### src/rtl/core_fetch_unit.sv
// Instruction-fetch front end: PC, DEPTH-entry prefetch queue and a pipelined
// request/grant read port with redirect flush and pause drain.
module core_fetch_unit #(
  parameter int ADDR_W  = 15,
  parameter int INSTR_W = 16,
  parameter int DEPTH   = 4,
  parameter logic [ADDR_W-1:0] RESET_ADDR = '0
) (
  input  logic                     i_clk,
  input  logic                     i_rst,
  input  logic                     i_isBooted,
  input  logic                     i_redirect,
  input  logic [ADDR_W-1:0]        i_redirectAddr,
  output logic                     o_memReq,
  output logic [ADDR_W-1:0]        o_memAddr,
  input  logic                     i_memGnt,
  input  logic                     i_memValid,
  input  logic [INSTR_W-1:0]       i_memData,
  output logic [INSTR_W-1:0]       o_instr,
  output logic [ADDR_W-1:0]        o_instrPc2,
  output logic                     o_instrValid,
  input  logic                     i_instrTake,
  input  logic                     i_pauseReq,
  output logic                     o_nowPaused,
  output logic [$clog2(DEPTH):0]   o_level
);

  localparam int PTR_W  = $clog2(DEPTH);
  localparam int LVL_W  = PTR_W + 1;
  localparam int OCC_W  = LVL_W + 1;
  // Back-to-back redirects can leave several queues' worth of stale reads in flight.
  localparam int DISC_W = LVL_W + 2;

  logic [ADDR_W-1:0]  pc_q, pc_d;
  logic [PTR_W-1:0]   rd_ptr_q, rd_ptr_d, wr_ptr_q, wr_ptr_d;
  logic [PTR_W-1:0]   tag_rd_q, tag_rd_d, tag_wr_q, tag_wr_d;
  logic [LVL_W-1:0]   level_q, level_d;
  logic [LVL_W-1:0]   outstanding_q, outstanding_d;
  logic [DISC_W-1:0]  discard_q, discard_d;

  logic [INSTR_W-1:0] instr_mem [DEPTH];
  logic [ADDR_W-1:0]  pc2_mem   [DEPTH];
  logic [ADDR_W-1:0]  tag_mem   [DEPTH];

  logic [OCC_W-1:0]   occupancy;
  logic               grant, kept, push, pop;

  // NOTE: every signal assigned in always_comb gets a value on entry, so no path can infer a latch.
  always_comb begin
    occupancy = {1'b0, level_q} + {1'b0, outstanding_q};
    o_memReq  = ~i_rst & i_isBooted & ~i_pauseReq & ~i_redirect
              & (occupancy < OCC_W'(DEPTH));
    grant     = o_memReq & i_memGnt;
    kept      = i_memValid & (discard_q == '0);
    push      = kept & ~i_redirect;
    pop       = i_instrTake & (level_q != '0) & ~i_redirect;
  end

  always_comb begin
    pc_d          = pc_q;
    rd_ptr_d      = rd_ptr_q;
    wr_ptr_d      = wr_ptr_q;
    tag_rd_d      = tag_rd_q;
    tag_wr_d      = tag_wr_q;
    level_d       = level_q;
    outstanding_d = outstanding_q;
    discard_d     = discard_q;

    if (i_redirect) begin
      rd_ptr_d      = '0;
      wr_ptr_d      = '0;
      tag_rd_d      = '0;
      tag_wr_d      = '0;
      level_d       = '0;
      outstanding_d = '0;
      // A response in this cycle retires one read, whether it was stale or live.
      discard_d     = discard_q + DISC_W'(outstanding_q) - DISC_W'(i_memValid);
    end else begin
      if (push) begin
        wr_ptr_d = wr_ptr_q + PTR_W'(1);
        tag_rd_d = tag_rd_q + PTR_W'(1);
      end
      if (pop)
        rd_ptr_d = rd_ptr_q + PTR_W'(1);
      if (grant)
        tag_wr_d = tag_wr_q + PTR_W'(1);
      level_d       = level_q + LVL_W'(push) - LVL_W'(pop);
      outstanding_d = outstanding_q + LVL_W'(grant) - LVL_W'(kept);
      if (i_memValid && discard_q != '0)
        discard_d = discard_q - DISC_W'(1);
    end

    if (!i_isBooted)
      pc_d = RESET_ADDR;
    else if (i_redirect)
      pc_d = i_redirectAddr;
    else if (grant)
      pc_d = pc_q + ADDR_W'(1);
  end

  // NOTE: sequential state uses non-blocking assignments so every flop samples pre-edge values.
  always_ff @(posedge i_clk or posedge i_rst) begin
    if (i_rst) begin
      pc_q          <= RESET_ADDR;
      rd_ptr_q      <= '0;
      wr_ptr_q      <= '0;
      tag_rd_q      <= '0;
      tag_wr_q      <= '0;
      level_q       <= '0;
      outstanding_q <= '0;
      discard_q     <= '0;
    end else begin
      pc_q          <= pc_d;
      rd_ptr_q      <= rd_ptr_d;
      wr_ptr_q      <= wr_ptr_d;
      tag_rd_q      <= tag_rd_d;
      tag_wr_q      <= tag_wr_d;
      level_q       <= level_d;
      outstanding_q <= outstanding_d;
      discard_q     <= discard_d;
    end
  end

  // NOTE: storage arrays carry no reset; the level count decides which entries are meaningful.
  always_ff @(posedge i_clk) begin
    if (push) begin
      instr_mem[wr_ptr_q] <= i_memData;
      pc2_mem[wr_ptr_q]   <= tag_mem[tag_rd_q];
    end
    if (grant)
      tag_mem[tag_wr_q] <= pc_q + ADDR_W'(1);
  end

  assign o_memAddr    = pc_q;
  assign o_level      = level_q;
  assign o_instrValid = (level_q != '0);
  assign o_instr      = o_instrValid ? instr_mem[rd_ptr_q] : '0;
  assign o_instrPc2   = o_instrValid ? pc2_mem[rd_ptr_q] : '0;
  assign o_nowPaused  = ~i_rst & i_pauseReq & (outstanding_q == '0) & (discard_q == '0);

endmodule

### config.mk
export PLATFORM = ihp-sg13g2
export DESIGN_NAME = core_fetch_unit
export DESIGN_NICKNAME = d
export VERILOG_FILES = /design/src/rtl/core_fetch_unit.sv
export SDC_FILE = /design/constraint.sdc
export NUM_CORES = 1
export LEC_CHECK = 0
export BUFFER_PORTS_ARGS = -buffer_cell sg13g2_buf_2
export CORE_UTILIZATION = 38
export CTS_BUF_LIST = sg13g2_buf_2 sg13g2_buf_4 sg13g2_buf_8
export DETAILED_ROUTE_END_ITERATION = 8
export GPL_ROUTABILITY_DRIVEN = 1
export GPL_TIMING_DRIVEN = 0
export PLACE_DENSITY_LB_ADDON = 0.08
export SYNTH_ARGS = -nofsm -noshare
export SYNTH_HDL_FRONTEND = slang
export SYNTH_SLANG_ARGS = --single-unit
### constraint.sdc
create_clock -name i_clk -period 3.4 [get_ports i_clk]
set_input_delay 0.85 -clock i_clk [delete_from_list [all_inputs] [get_ports i_clk]]
set_output_delay 0.85 -clock i_clk [all_outputs]
set_load 0.01 [all_outputs]
# ---- Word level (Yosys, flattened, before mapping)
# Memory sizes are Yosys's and may differ from the RTL's.
# Cells that the tools add are included.
dict set report totals {
  inputBits 39
  mem_bits_ro 0
  output_inout_bits 52
  latchBits 0
  ram_bits 184
  regBits 34
  memories 3
}
dict set report classes {
  magnitude_cmp 1
  n_div 0
  eq_ne 1
  n_mux 21
  n_shift 0
  mul 0
  reduce_logical 9
  n_bitwise 15
  add_sub_neg 13
}
# name depth width rd rd_ports_with_merged_regs wr line
set mem_list {}
lappend mem_list {instr_mem 4 16 1 0 1 41} ;# logic [INSTR_W-1:0] instr_mem [DEPTH];
lappend mem_list {pc2_mem 4 15 1 0 1 42} ;# logic [ADDR_W-1:0] pc2_mem [DEPTH];
lappend mem_list {tag_mem 4 15 1 0 1 43} ;# logic [ADDR_W-1:0] tag_mem [DEPTH];
# op count
set ops {}
lappend ops {{$mux W15} 4}
lappend ops {{$mux W16} 1}
lappend ops {{$mux W2} 8}
lappend ops {{$add A15 B1 Y15 const B} 1}
lappend ops {{$and A1 B1 Y1} 12}
lappend ops {{$mux W5} 2}
lappend ops {{$add A2 B1 Y2 const B} 4}
lappend ops {{$reduce_bool A2 Y1} 4}
lappend ops {{$add A3 B1 Y3} 2}
lappend ops {{$mux W3} 2}
lappend ops {{$sub A3 B1 Y3} 2}
lappend ops {{$add A5 B3 Y5} 1}
lappend ops {{$logic_not A5 Y1} 1}
lappend ops {{$reduce_bool A5 Y1} 1}
lappend ops {{$sub A5 B1 Y5} 1}
lappend ops {{$sub A5 B1 Y5 const B} 1}
lappend ops {{$add A3 B3 Y4} 1}
lappend ops {{$lt A4 B3 Y1 const B} 1}
lappend ops {{$mux W1} 4}
lappend ops {{$logic_not A3 Y1} 1}
lappend ops {{$ne A3 B1 Y1 const B} 1}
lappend ops {{$not A1 Y1} 3}
lappend ops {{$reduce_bool A3 Y1} 1}
lappend ops {{$logic_and A1 B1 Y1} 1}

# ---- Depth between registers and ports, before layout
# Gate-level depths: netlist of run 1.
dict set report logic_depth {
  ltp_word 9
  ltp_mapped 10
  mapped_depth_nobuf 6
}

# ---- Worst setup path after synthesis of run 1
# OpenSTA, ideal clock, no wires.
dict set report synth_timing {
  kind {input to output}
  startpoint {input i_rst}
  endpoint {output o_nowPaused}
  required_time_ns 2.550
  slack_ns 0.900
  n_path_buf 0
  cell_stages 2
  t_arrival_ns 1.650
  path_cell_list {inv_1 > and4_1}
}
dict set report synth_via {
  elab_chain_cells 4
}
# item line
set synth_rtl {}
lappend synth_rtl {{start: declaration} 10} ;# input logic i_rst,
lappend synth_rtl {{$not A1 Y1} 139} ;# assign o_nowPaused = ~i_rst & i_pauseReq & (outstanding_q == '0) & (discard_q == '0);
lappend synth_rtl {{$and A1 B1 Y1 (3 in series)} 139}
lappend synth_rtl {{end: declaration} 24} ;# output logic o_nowPaused,
# Every way passes these cells.

# ---- Worst setup path after layout of run 1
dict set report layout_timing {
  startpoint {register rd_ptr_q[0]}
  endpoint {output o_instr[9]}
}
dict set report layout_via {
  elab_chain_cells 2
}
# item line
set layout_rtl {}
lappend layout_rtl {{start: declaration} 35} ;# logic [PTR_W-1:0] rd_ptr_q, rd_ptr_d, wr_ptr_q, wr_ptr_d;
lappend layout_rtl {{start signal: assignment} 114} ;# rd_ptr_q <= rd_ptr_d;
lappend layout_rtl {{$mem_v2 Z4 W16} --}
lappend layout_rtl {{$mux W16} 137} ;# assign o_instr = o_instrValid ? instr_mem[rd_ptr_q] : '0;
lappend layout_rtl {{end: declaration} 19} ;# output logic [INSTR_W-1:0] o_instr,
# Every way passes these cells.

==> results of run 1 <==
## area by class of cell
cell class | instances | area [sq um]
fill | 2929 | 27500
sequential | 218 | 10700
multi-input combinational | 544 | 7620
tie | 184 | 1340
timing repair buffer | 141 | 1180
buffer | 76 | 806
clock buffer | 33 | 778
inverter | 10 | 54.4
clock inverter | 2 | 16.3
## stage by stage
step / worst slack (ns) / std cells / utilization (%)
3_5_place_dp: 0.732 / 1173 / 43.4
5_1_grt: 0.610 / 1208 / 44.9
2_1_floorplan: 0.900 / 1032 / -
6_report: 0.764 / 1208 / 44.9
4_1_cts: 0.701 / 1208 / 44.9
3_3_place_gp: 0.467 / 1120 / 42.6
## logic make-up (layout without fill, tap and decap cells)
family | count (synthesis) | count (layout) | share of synthesized area (%)
muxes | 173 | 173 | 21.2
AOI/OAI and AO/OA | 114 | 114 | 5.53
other | 1 | 184 | 0.0379
and+or+nand+nor | 213 | 213 | 9.72
xor gates and xnor gates | 44 | 44 | 3.33
buffers and inverters | 86 | 262 | 4.49
DFF | 218 | 218 | 55.7
## per-layer routing
metal / wire length [um] / vias up
Metal5: 0 / -
Metal4: 159 / 0
Metal3: 16700 / 30
Metal1: - / 3760
Metal2: 20200 / 3218
## worst reg2reg max path, stage by stage (launching register included)
cell and delay [ns]:
dfrbpq_1 0.17, buf_4 0.07, buf_1 0.13, nor2_1 0.19, and3_1 0.19, buf_8 0.08
buf_1 0.18, nand2_1 0.14, nor3_2 0.29, buf_8 0.17, buf_1 0.27, mux2_1 0.23
## layout by cell type, fill, tap and decap left out, types with 4 or more instances in the layout
cell type,count
nor2b_1,5
nor2_1,29
nor3_1,11
buf_4,7
xor2_1,17
dfrbpq_1,218
nand2b_1,4
or3_1,4
buf_1,98
buf_2,101
nand2_1,77
a21oi_1,27
mux2_1,127
buf_8,44
o21ai_1,81
and2_1,39
nand3_1,19
tiehi,184
and3_1,5
mux4_1,46
xnor2_1,27
inv_1,11
## sequential cells by signal, indices dropped and copies added, names as in the netlist, 3 cells and up
signal,cells
discard_q,5
instr_mem,64
o_level,3
o_memAddr,15
outstanding_q,3
pc2_mem,60
tag_mem,60
## how the worst max path moves through the flow
stage,slack (ns),start,end,depth (start not counted)
6_report,0.76,rd_ptr_q[0],o_instr[9],6
5_1_grt,0.61,rd_ptr_q[0],o_instr[9],6
4_1_cts,0.70,rd_ptr_q[0],o_instr[9],6
3_5_place_dp,0.73,i_memValid,pc2_mem[1][1],9
3_3_place_gp,0.47,i_rst,o_nowPaused,4
2_1_floorplan,0.90,i_rst,o_nowPaused,2
## synthesized netlist by cell type, types with 2 or more instances
cell	instances	share of area (%)
and3_1	5	0.33
nor3_2	2	0.17
a221oi_1	3	0.23
nand2_1	77	2.9
or2_1	3	0.14
buf_4	7	0.53
nor2_1	29	1.1
mux4_1	46	9.1
nand4_1	3	0.17
mux2_1	127	12
and4_1	3	0.23
xnor2_1	27	2.0
a21oi_1	27	1.3
buf_1	45	1.7
nand3_1	19	0.90
nor4_1	3	0.17
xor2_1	17	1.3
nor2b_1	5	0.24
buf_8	11	1.4
buf_2	13	0.62
nor4_2	3	0.34
or3_1	4	0.27
nand2b_1	4	0.19
and2_1	39	1.8
nor3_1	11	0.52
dfrbpq_1	218	56
o21ai_1	81	3.8
inv_1	10	0.28
a21o_1	2	0.13
## power by group through the flow
| stage | clock [uW] | combinational [uW] | sequential [uW] |
|---|---|---|---|
| after floorplan | 0 | 679 | 3930 |
| after global placement | 0 | 855 | 3950 |
| after detailed placement | 0 | 883 | 3960 |
| after CTS | 1390 | 889 | 3920 |
| after global routing | 1490 | 966 | 3930 |
| final | 1360 | 879 | 3920 |
==> flow_metrics.env, run 1 <==
export IMPL_comb_power_share_pct=14.3
export IMPL_outcome="completed"
export IMPL_p_clk_share_pct=22.1
export IMPL_via_per_inst=5.80
export IMPL_top_usage_layer="Metal2"
export IMPL_clkLatencyLatePin_ns=0.28
export IMPL_synth_cell_types=34
export IMPL_slowest_stage="buf_1"
export IMPL_drtAntennaViolNets=0
export IMPL_rsz0062_at_grt="no"
export IMPL_grt_pass1_wl_um=55900
export IMPL_antenna_cells=0
export IMPL_drtPass1Iterations=4
export IMPL_cts_hold_buf=0
export IMPL_port_buffers=88
export IMPL_hold_ws_ns=0.281
export IMPL_period_share_pct=77.5
export IMPL_finalHoldViolCount=0
export IMPL_max_cap_violations=0
export IMPL_slowest_delay_ns=0.41
export IMPL_antenna_found_initial=0
export IMPL_use_metal3_pct=11.7
export IMPL_nNetsFinal=1247
export IMPL_worst_path_most_repeated_cell="buf_1"
export IMPL_rows=59
export IMPL_peakVddDrop_mv=4.64
export IMPL_grt_max_degree=9
export IMPL_power_uw=6160
export IMPL_clock_skew_ns=0.0150
export IMPL_yosysWarningCount=1
export IMPL_routedWlPerCell_um=30.7
export IMPL_grt_pass1_vias=7621
export IMPL_clk_pin_slew_ns=0.03
export IMPL_rr_endpoint="instr_mem[1][5]"
export IMPL_dieArea_sq_um=67400
export IMPL_critical_path_top_delay_family="buffers and inverters"
export IMPL_drc=0
export IMPL_ff2ff_path_depth=11
export IMPL_startpoint_type="flop"
export IMPL_use_metal4_pct=0
export IMPL_cp_data_arrival_time_ns=1.79
export IMPL_track_usage_pct=7.17
export IMPL_critPathMaxFanout=8
export IMPL_die_h_um=260
export IMPL_drive_above_1_share_pct=13.2
export IMPL_critical_path_class="reg -> out"
export IMPL_overflow=0
export IMPL_tightestPinTransition_ns=0.457
export IMPL_avgSynthCellArea_sq_um=22.6
export IMPL_stdcell_area_sq_um=22500
export IMPL_dr_total_vias=7008
export IMPL_cts_buffer_depth=3
export IMPL_place_congestion=0.506
export IMPL_fanout_violations=0
export IMPL_start_util_pct=38.3
export IMPL_htreeDepth=2
export IMPL_cp_required_ns=2.55
export IMPL_p_leak_uw=1.83
export IMPL_hold_end="tag_mem[2][3]"
export IMPL_num_tap_cells=0
export IMPL_cts_root_buf="buf_8"
export IMPL_final_min_clock_period_ns=2.64
export IMPL_hold_depth=2
export IMPL_crit_buf_inv=4
export IMPL_fmax_mhz=379
export IMPL_synth_ff_latch_count=218
export IMPL_postCtsSetupBuffers=0
export IMPL_placed_area_sq_um=21700
export IMPL_cts_sinks=218
export IMPL_p_seq_share_pct=63.6
export IMPL_cts_buffers=33
export IMPL_crit_path_cell_trace="buf_1 > buf_1 > buf_1 > mux4_1 > and2_1 > buf_2"
export IMPL_setup_viol_count_final=0
export IMPL_gr_usage_metal2_pct=17.6
export IMPL_drv_slew=0
export IMPL_max_slew_margin_pct=81.8
export IMPL_yosysSeqAreaShare_pct=55.7
export IMPL_die_w_um=260
export IMPL_cell_internal_pwr_uw=5050
export IMPL_worstSetupEndpointType="output pin"
export IMPL_switching_power_uw=1110
export IMPL_cts_tree="done"
export IMPL_synth_ff_type="dfrbpq_1"
export IMPL_drt_iter0_markers=263
export IMPL_num_io_pins=91
export IMPL_powerDensity_nw_per_um2=274
export IMPL_tns_ns=0
export IMPL_r2r_slack_ns=1.15
export IMPL_switching_share_pct=18.0
export IMPL_hpwlAfterDp_um=29100
export IMPL_finalWirelength_um=37100
export IMPL_hold_path_startpoint="tag_mem[2][3]"
export IMPL_syn_to_final_growth_pct=17.2
export IMPL_reg2reg_from="discard_q[0]"
export IMPL_cts_resized=0
export IMPL_core_sq_um=50000
export IMPL_synth_cells=849
export IMPL_hp_class="reg -> reg"
export IMPL_syn_area_sq_um=19200
Power figures use the tool's default switching activity.
==> run 2: changes to the inputs <==
clock period = 2.1 ns   (was 3.4 ns; I/O delays follow)
==> run 2 against run 1 <==
  * Flip-flop and latch count stayed put
  * Combinational power increased by 63%
  * Sequential share of layout area fell by 0.13 points
  * Critical path depth is 1 lower
  * Via count is 0.37% lower
  * Non-clock buffer count stayed put
  * Largest cell class unchanged
==> flow_metrics.env, run 2 (same netlist as run 1, synthesis figures left out) <==
export IMPL_hold_end="tag_mem[2][3]"
export IMPL_drv_slew=0
export IMPL_cts_sinks=218
export IMPL_grt_pass1_wl_um=55900
export IMPL_cp_data_arrival_time_ns=1.44
export IMPL_reg2reg_from="outstanding_q[2]"
export IMPL_cts_buffer_depth=3
export IMPL_outcome="completed"
export IMPL_critPathMaxFanout=8
export IMPL_via_per_inst=5.78
export IMPL_dieArea_sq_um=67400
export IMPL_drc=0
export IMPL_drive_above_1_share_pct=14.7
export IMPL_peakVddDrop_mv=7.56
export IMPL_critical_path_class="reg -> out"
export IMPL_slowest_delay_ns=0.32
export IMPL_num_io_pins=91
export IMPL_rows=59
export IMPL_fill_cells=2923
export IMPL_clkLatencyLatePin_ns=0.28
export IMPL_drtPass1Iterations=6
export IMPL_hold_path_startpoint="tag_mem[2][3]"
export IMPL_seqCellArea_sq_um=10700
export IMPL_finalHoldViolCount=0
export IMPL_port_buffers=88
export IMPL_num_tap_cells=0
export IMPL_grt_max_degree=9
export IMPL_cp_required_ns=1.57
export IMPL_worst_path_most_repeated_cell="buf_2"
export IMPL_largest_reg_flops=64
export IMPL_hpwlAfterDp_um=29100
export IMPL_r2r_slack_ns=0.17
export IMPL_period_share_pct=93.4
export IMPL_overflow=0
export IMPL_start_util_pct=38.3
export IMPL_cts_tree="done"
export IMPL_worstSetupEndpointType="output pin"
export IMPL_fmax_mhz=510
export IMPL_ff2ff_path_depth=12
export IMPL_antenna_found_initial=0
export IMPL_multiInputGateArea_sq_um=7620
export IMPL_powerDensity_nw_per_um2=443
export IMPL_die_h_um=260
export IMPL_nNetsFinal=1247
export IMPL_route_metal3_wl_um=16800
export IMPL_tightestPinTransition_ns=0.433
export IMPL_slowest_stage="dfrbpq_1"
export IMPL_crit_path_cell_trace="buf_2 > buf_4 > mux4_1 > and2_1 > buf_2"
export IMPL_htreeDepth=2
export IMPL_hold_ws_ns=0.281
export IMPL_metal4_length_um=87
export IMPL_setup_viol_count_final=0
export IMPL_startpoint_type="flop"
export IMPL_syn_to_final_growth_pct=17.6
export IMPL_grt_pass1_vias=7634
export IMPL_die_w_um=260
export IMPL_hp_class="reg -> reg"
export IMPL_fin_ws_ns=0.138
export IMPL_p_leak_uw=1.83
export IMPL_place_ws_ns=-0.243
export IMPL_crit_buf_inv=3
export IMPL_finalWirelength_um=37100
export IMPL_antenna_cells=0
export IMPL_dr_total_vias=6982
export IMPL_cts_buffers=33
export IMPL_track_usage_pct=7.16
export IMPL_layout_commonest_cell="dfrbpq_1"
export IMPL_wl_metal2_um=20200
export IMPL_routedWlPerCell_um=30.7
export IMPL_top_register="instr_mem"
export IMPL_rr_endpoint="tag_mem[3][1]"
export IMPL_clock_skew_ns=0.0145
export IMPL_place_congestion=0.506
export IMPL_final_cell_mix="217 x dfrbpq_1, 184 x tiehi, 127 x mux2_1, 113 x buf_2, 82 x buf_1"
export IMPL_top_regs="instr_mem: 64 flops, pc2_mem: 60 flops, tag_mem: 60 flops"
export IMPL_clk_pin_slew_ns=0.03
export IMPL_critical_path_top_delay_family="buffers and inverters"
export IMPL_max_cap_violations=0
export IMPL_core_sq_um=50000
export IMPL_hold_depth=2
export IMPL_cts_root_buf="buf_8"
export IMPL_drt_iter0_markers=244
export IMPL_fanout_violations=0
export IMPL_cts_hold_buf=0
export IMPL_drtAntennaViolNets=0
export IMPL_rsz0062_at_grt="no"
export IMPL_final_min_clock_period_ns=1.96
export IMPL_max_slew_margin_pct=82.7
-- run 2: repair_timing --
item,4_1_cts,5_1_grt
setup buffers,2,0
setup endpoints to repair,50,79
gates resized for setup,15,5
pin swaps,1,0
cloned,0,0
-- run 2: how the worst max path moves through the flow --
stage                       from               end  slack [ns]  depth (start not counted)
finish               rd_ptr_q[0]    o_instrPc2[10]        0.14                          5
global route        discard_q[0]  instr_mem[3][11]       0.007                         11
CTS                 discard_q[0]   instr_mem[1][6]       0.007                         12
detailed placement    i_memValid     pc2_mem[1][1]       -0.24                          9
global placement           i_rst       o_nowPaused       -0.18                          4
floorplan                  i_rst       o_nowPaused        0.25                          2
-- run 2: worst reg2reg max path, stage by stage (launching register included) --
cell	delay, ns
dfrbpq_1	0.18
buf_8	0.07
buf_1	0.15
or2_1	0.15
a21o_1	0.12
buf_4	0.09
nor4_2	0.37
nand3_1	0.17
buf_4	0.12
buf_8	0.08
buf_1	0.17
nand2_1	0.08
o21ai_1	0.05
-- run 2: power by group --
| group | internal, uW | total [uW] | switching [uW] |
|---|---|---|---|
| logic | 801 | 1430 | 626 |
| clock network | 1170 | 2210 | 1040 |
| registers | 6210 | 6340 | 136 |
-- run 2: metal layers --
metal	vias up	track usage, %	share of wire, %
Metal1	3756	-	-
Metal2	3204	17.5	55
Metal3	22	11.7	45
Metal4	0	0	0.23
Metal5	-	0	0
-- run 2: layout make-up --
class                      count  area share (%)
sequential                   218            47.4
multi-input combinational    544            33.8
tie                          184            5.93
timing repair buffer         143            5.56
buffer                        74            3.53
clock buffer                  33            3.45
inverter                      10           0.242
clock inverter                 2          0.0725
-- run 2: through the flow --
| step | cell area (sq um) | TNS (ns) | cells | util (%) | power, uW |
|---|---|---|---|---|---|
| finish | 22500 | 0 | 1208 | 45.1 | 9980 |
| detailed placement | 21700 | -5.59 | 1173 | 43.4 | 7830 |
| global placement | 21300 | -0.183 | 1120 | 42.6 | 7790 |
| CTS | 22500 | 0 | 1210 | 45.1 | 10000 |
| global route | 22500 | 0 | 1208 | 45.1 | 10300 |
| floorplan | 20500 | 0 | 1032 | - | 7460 |
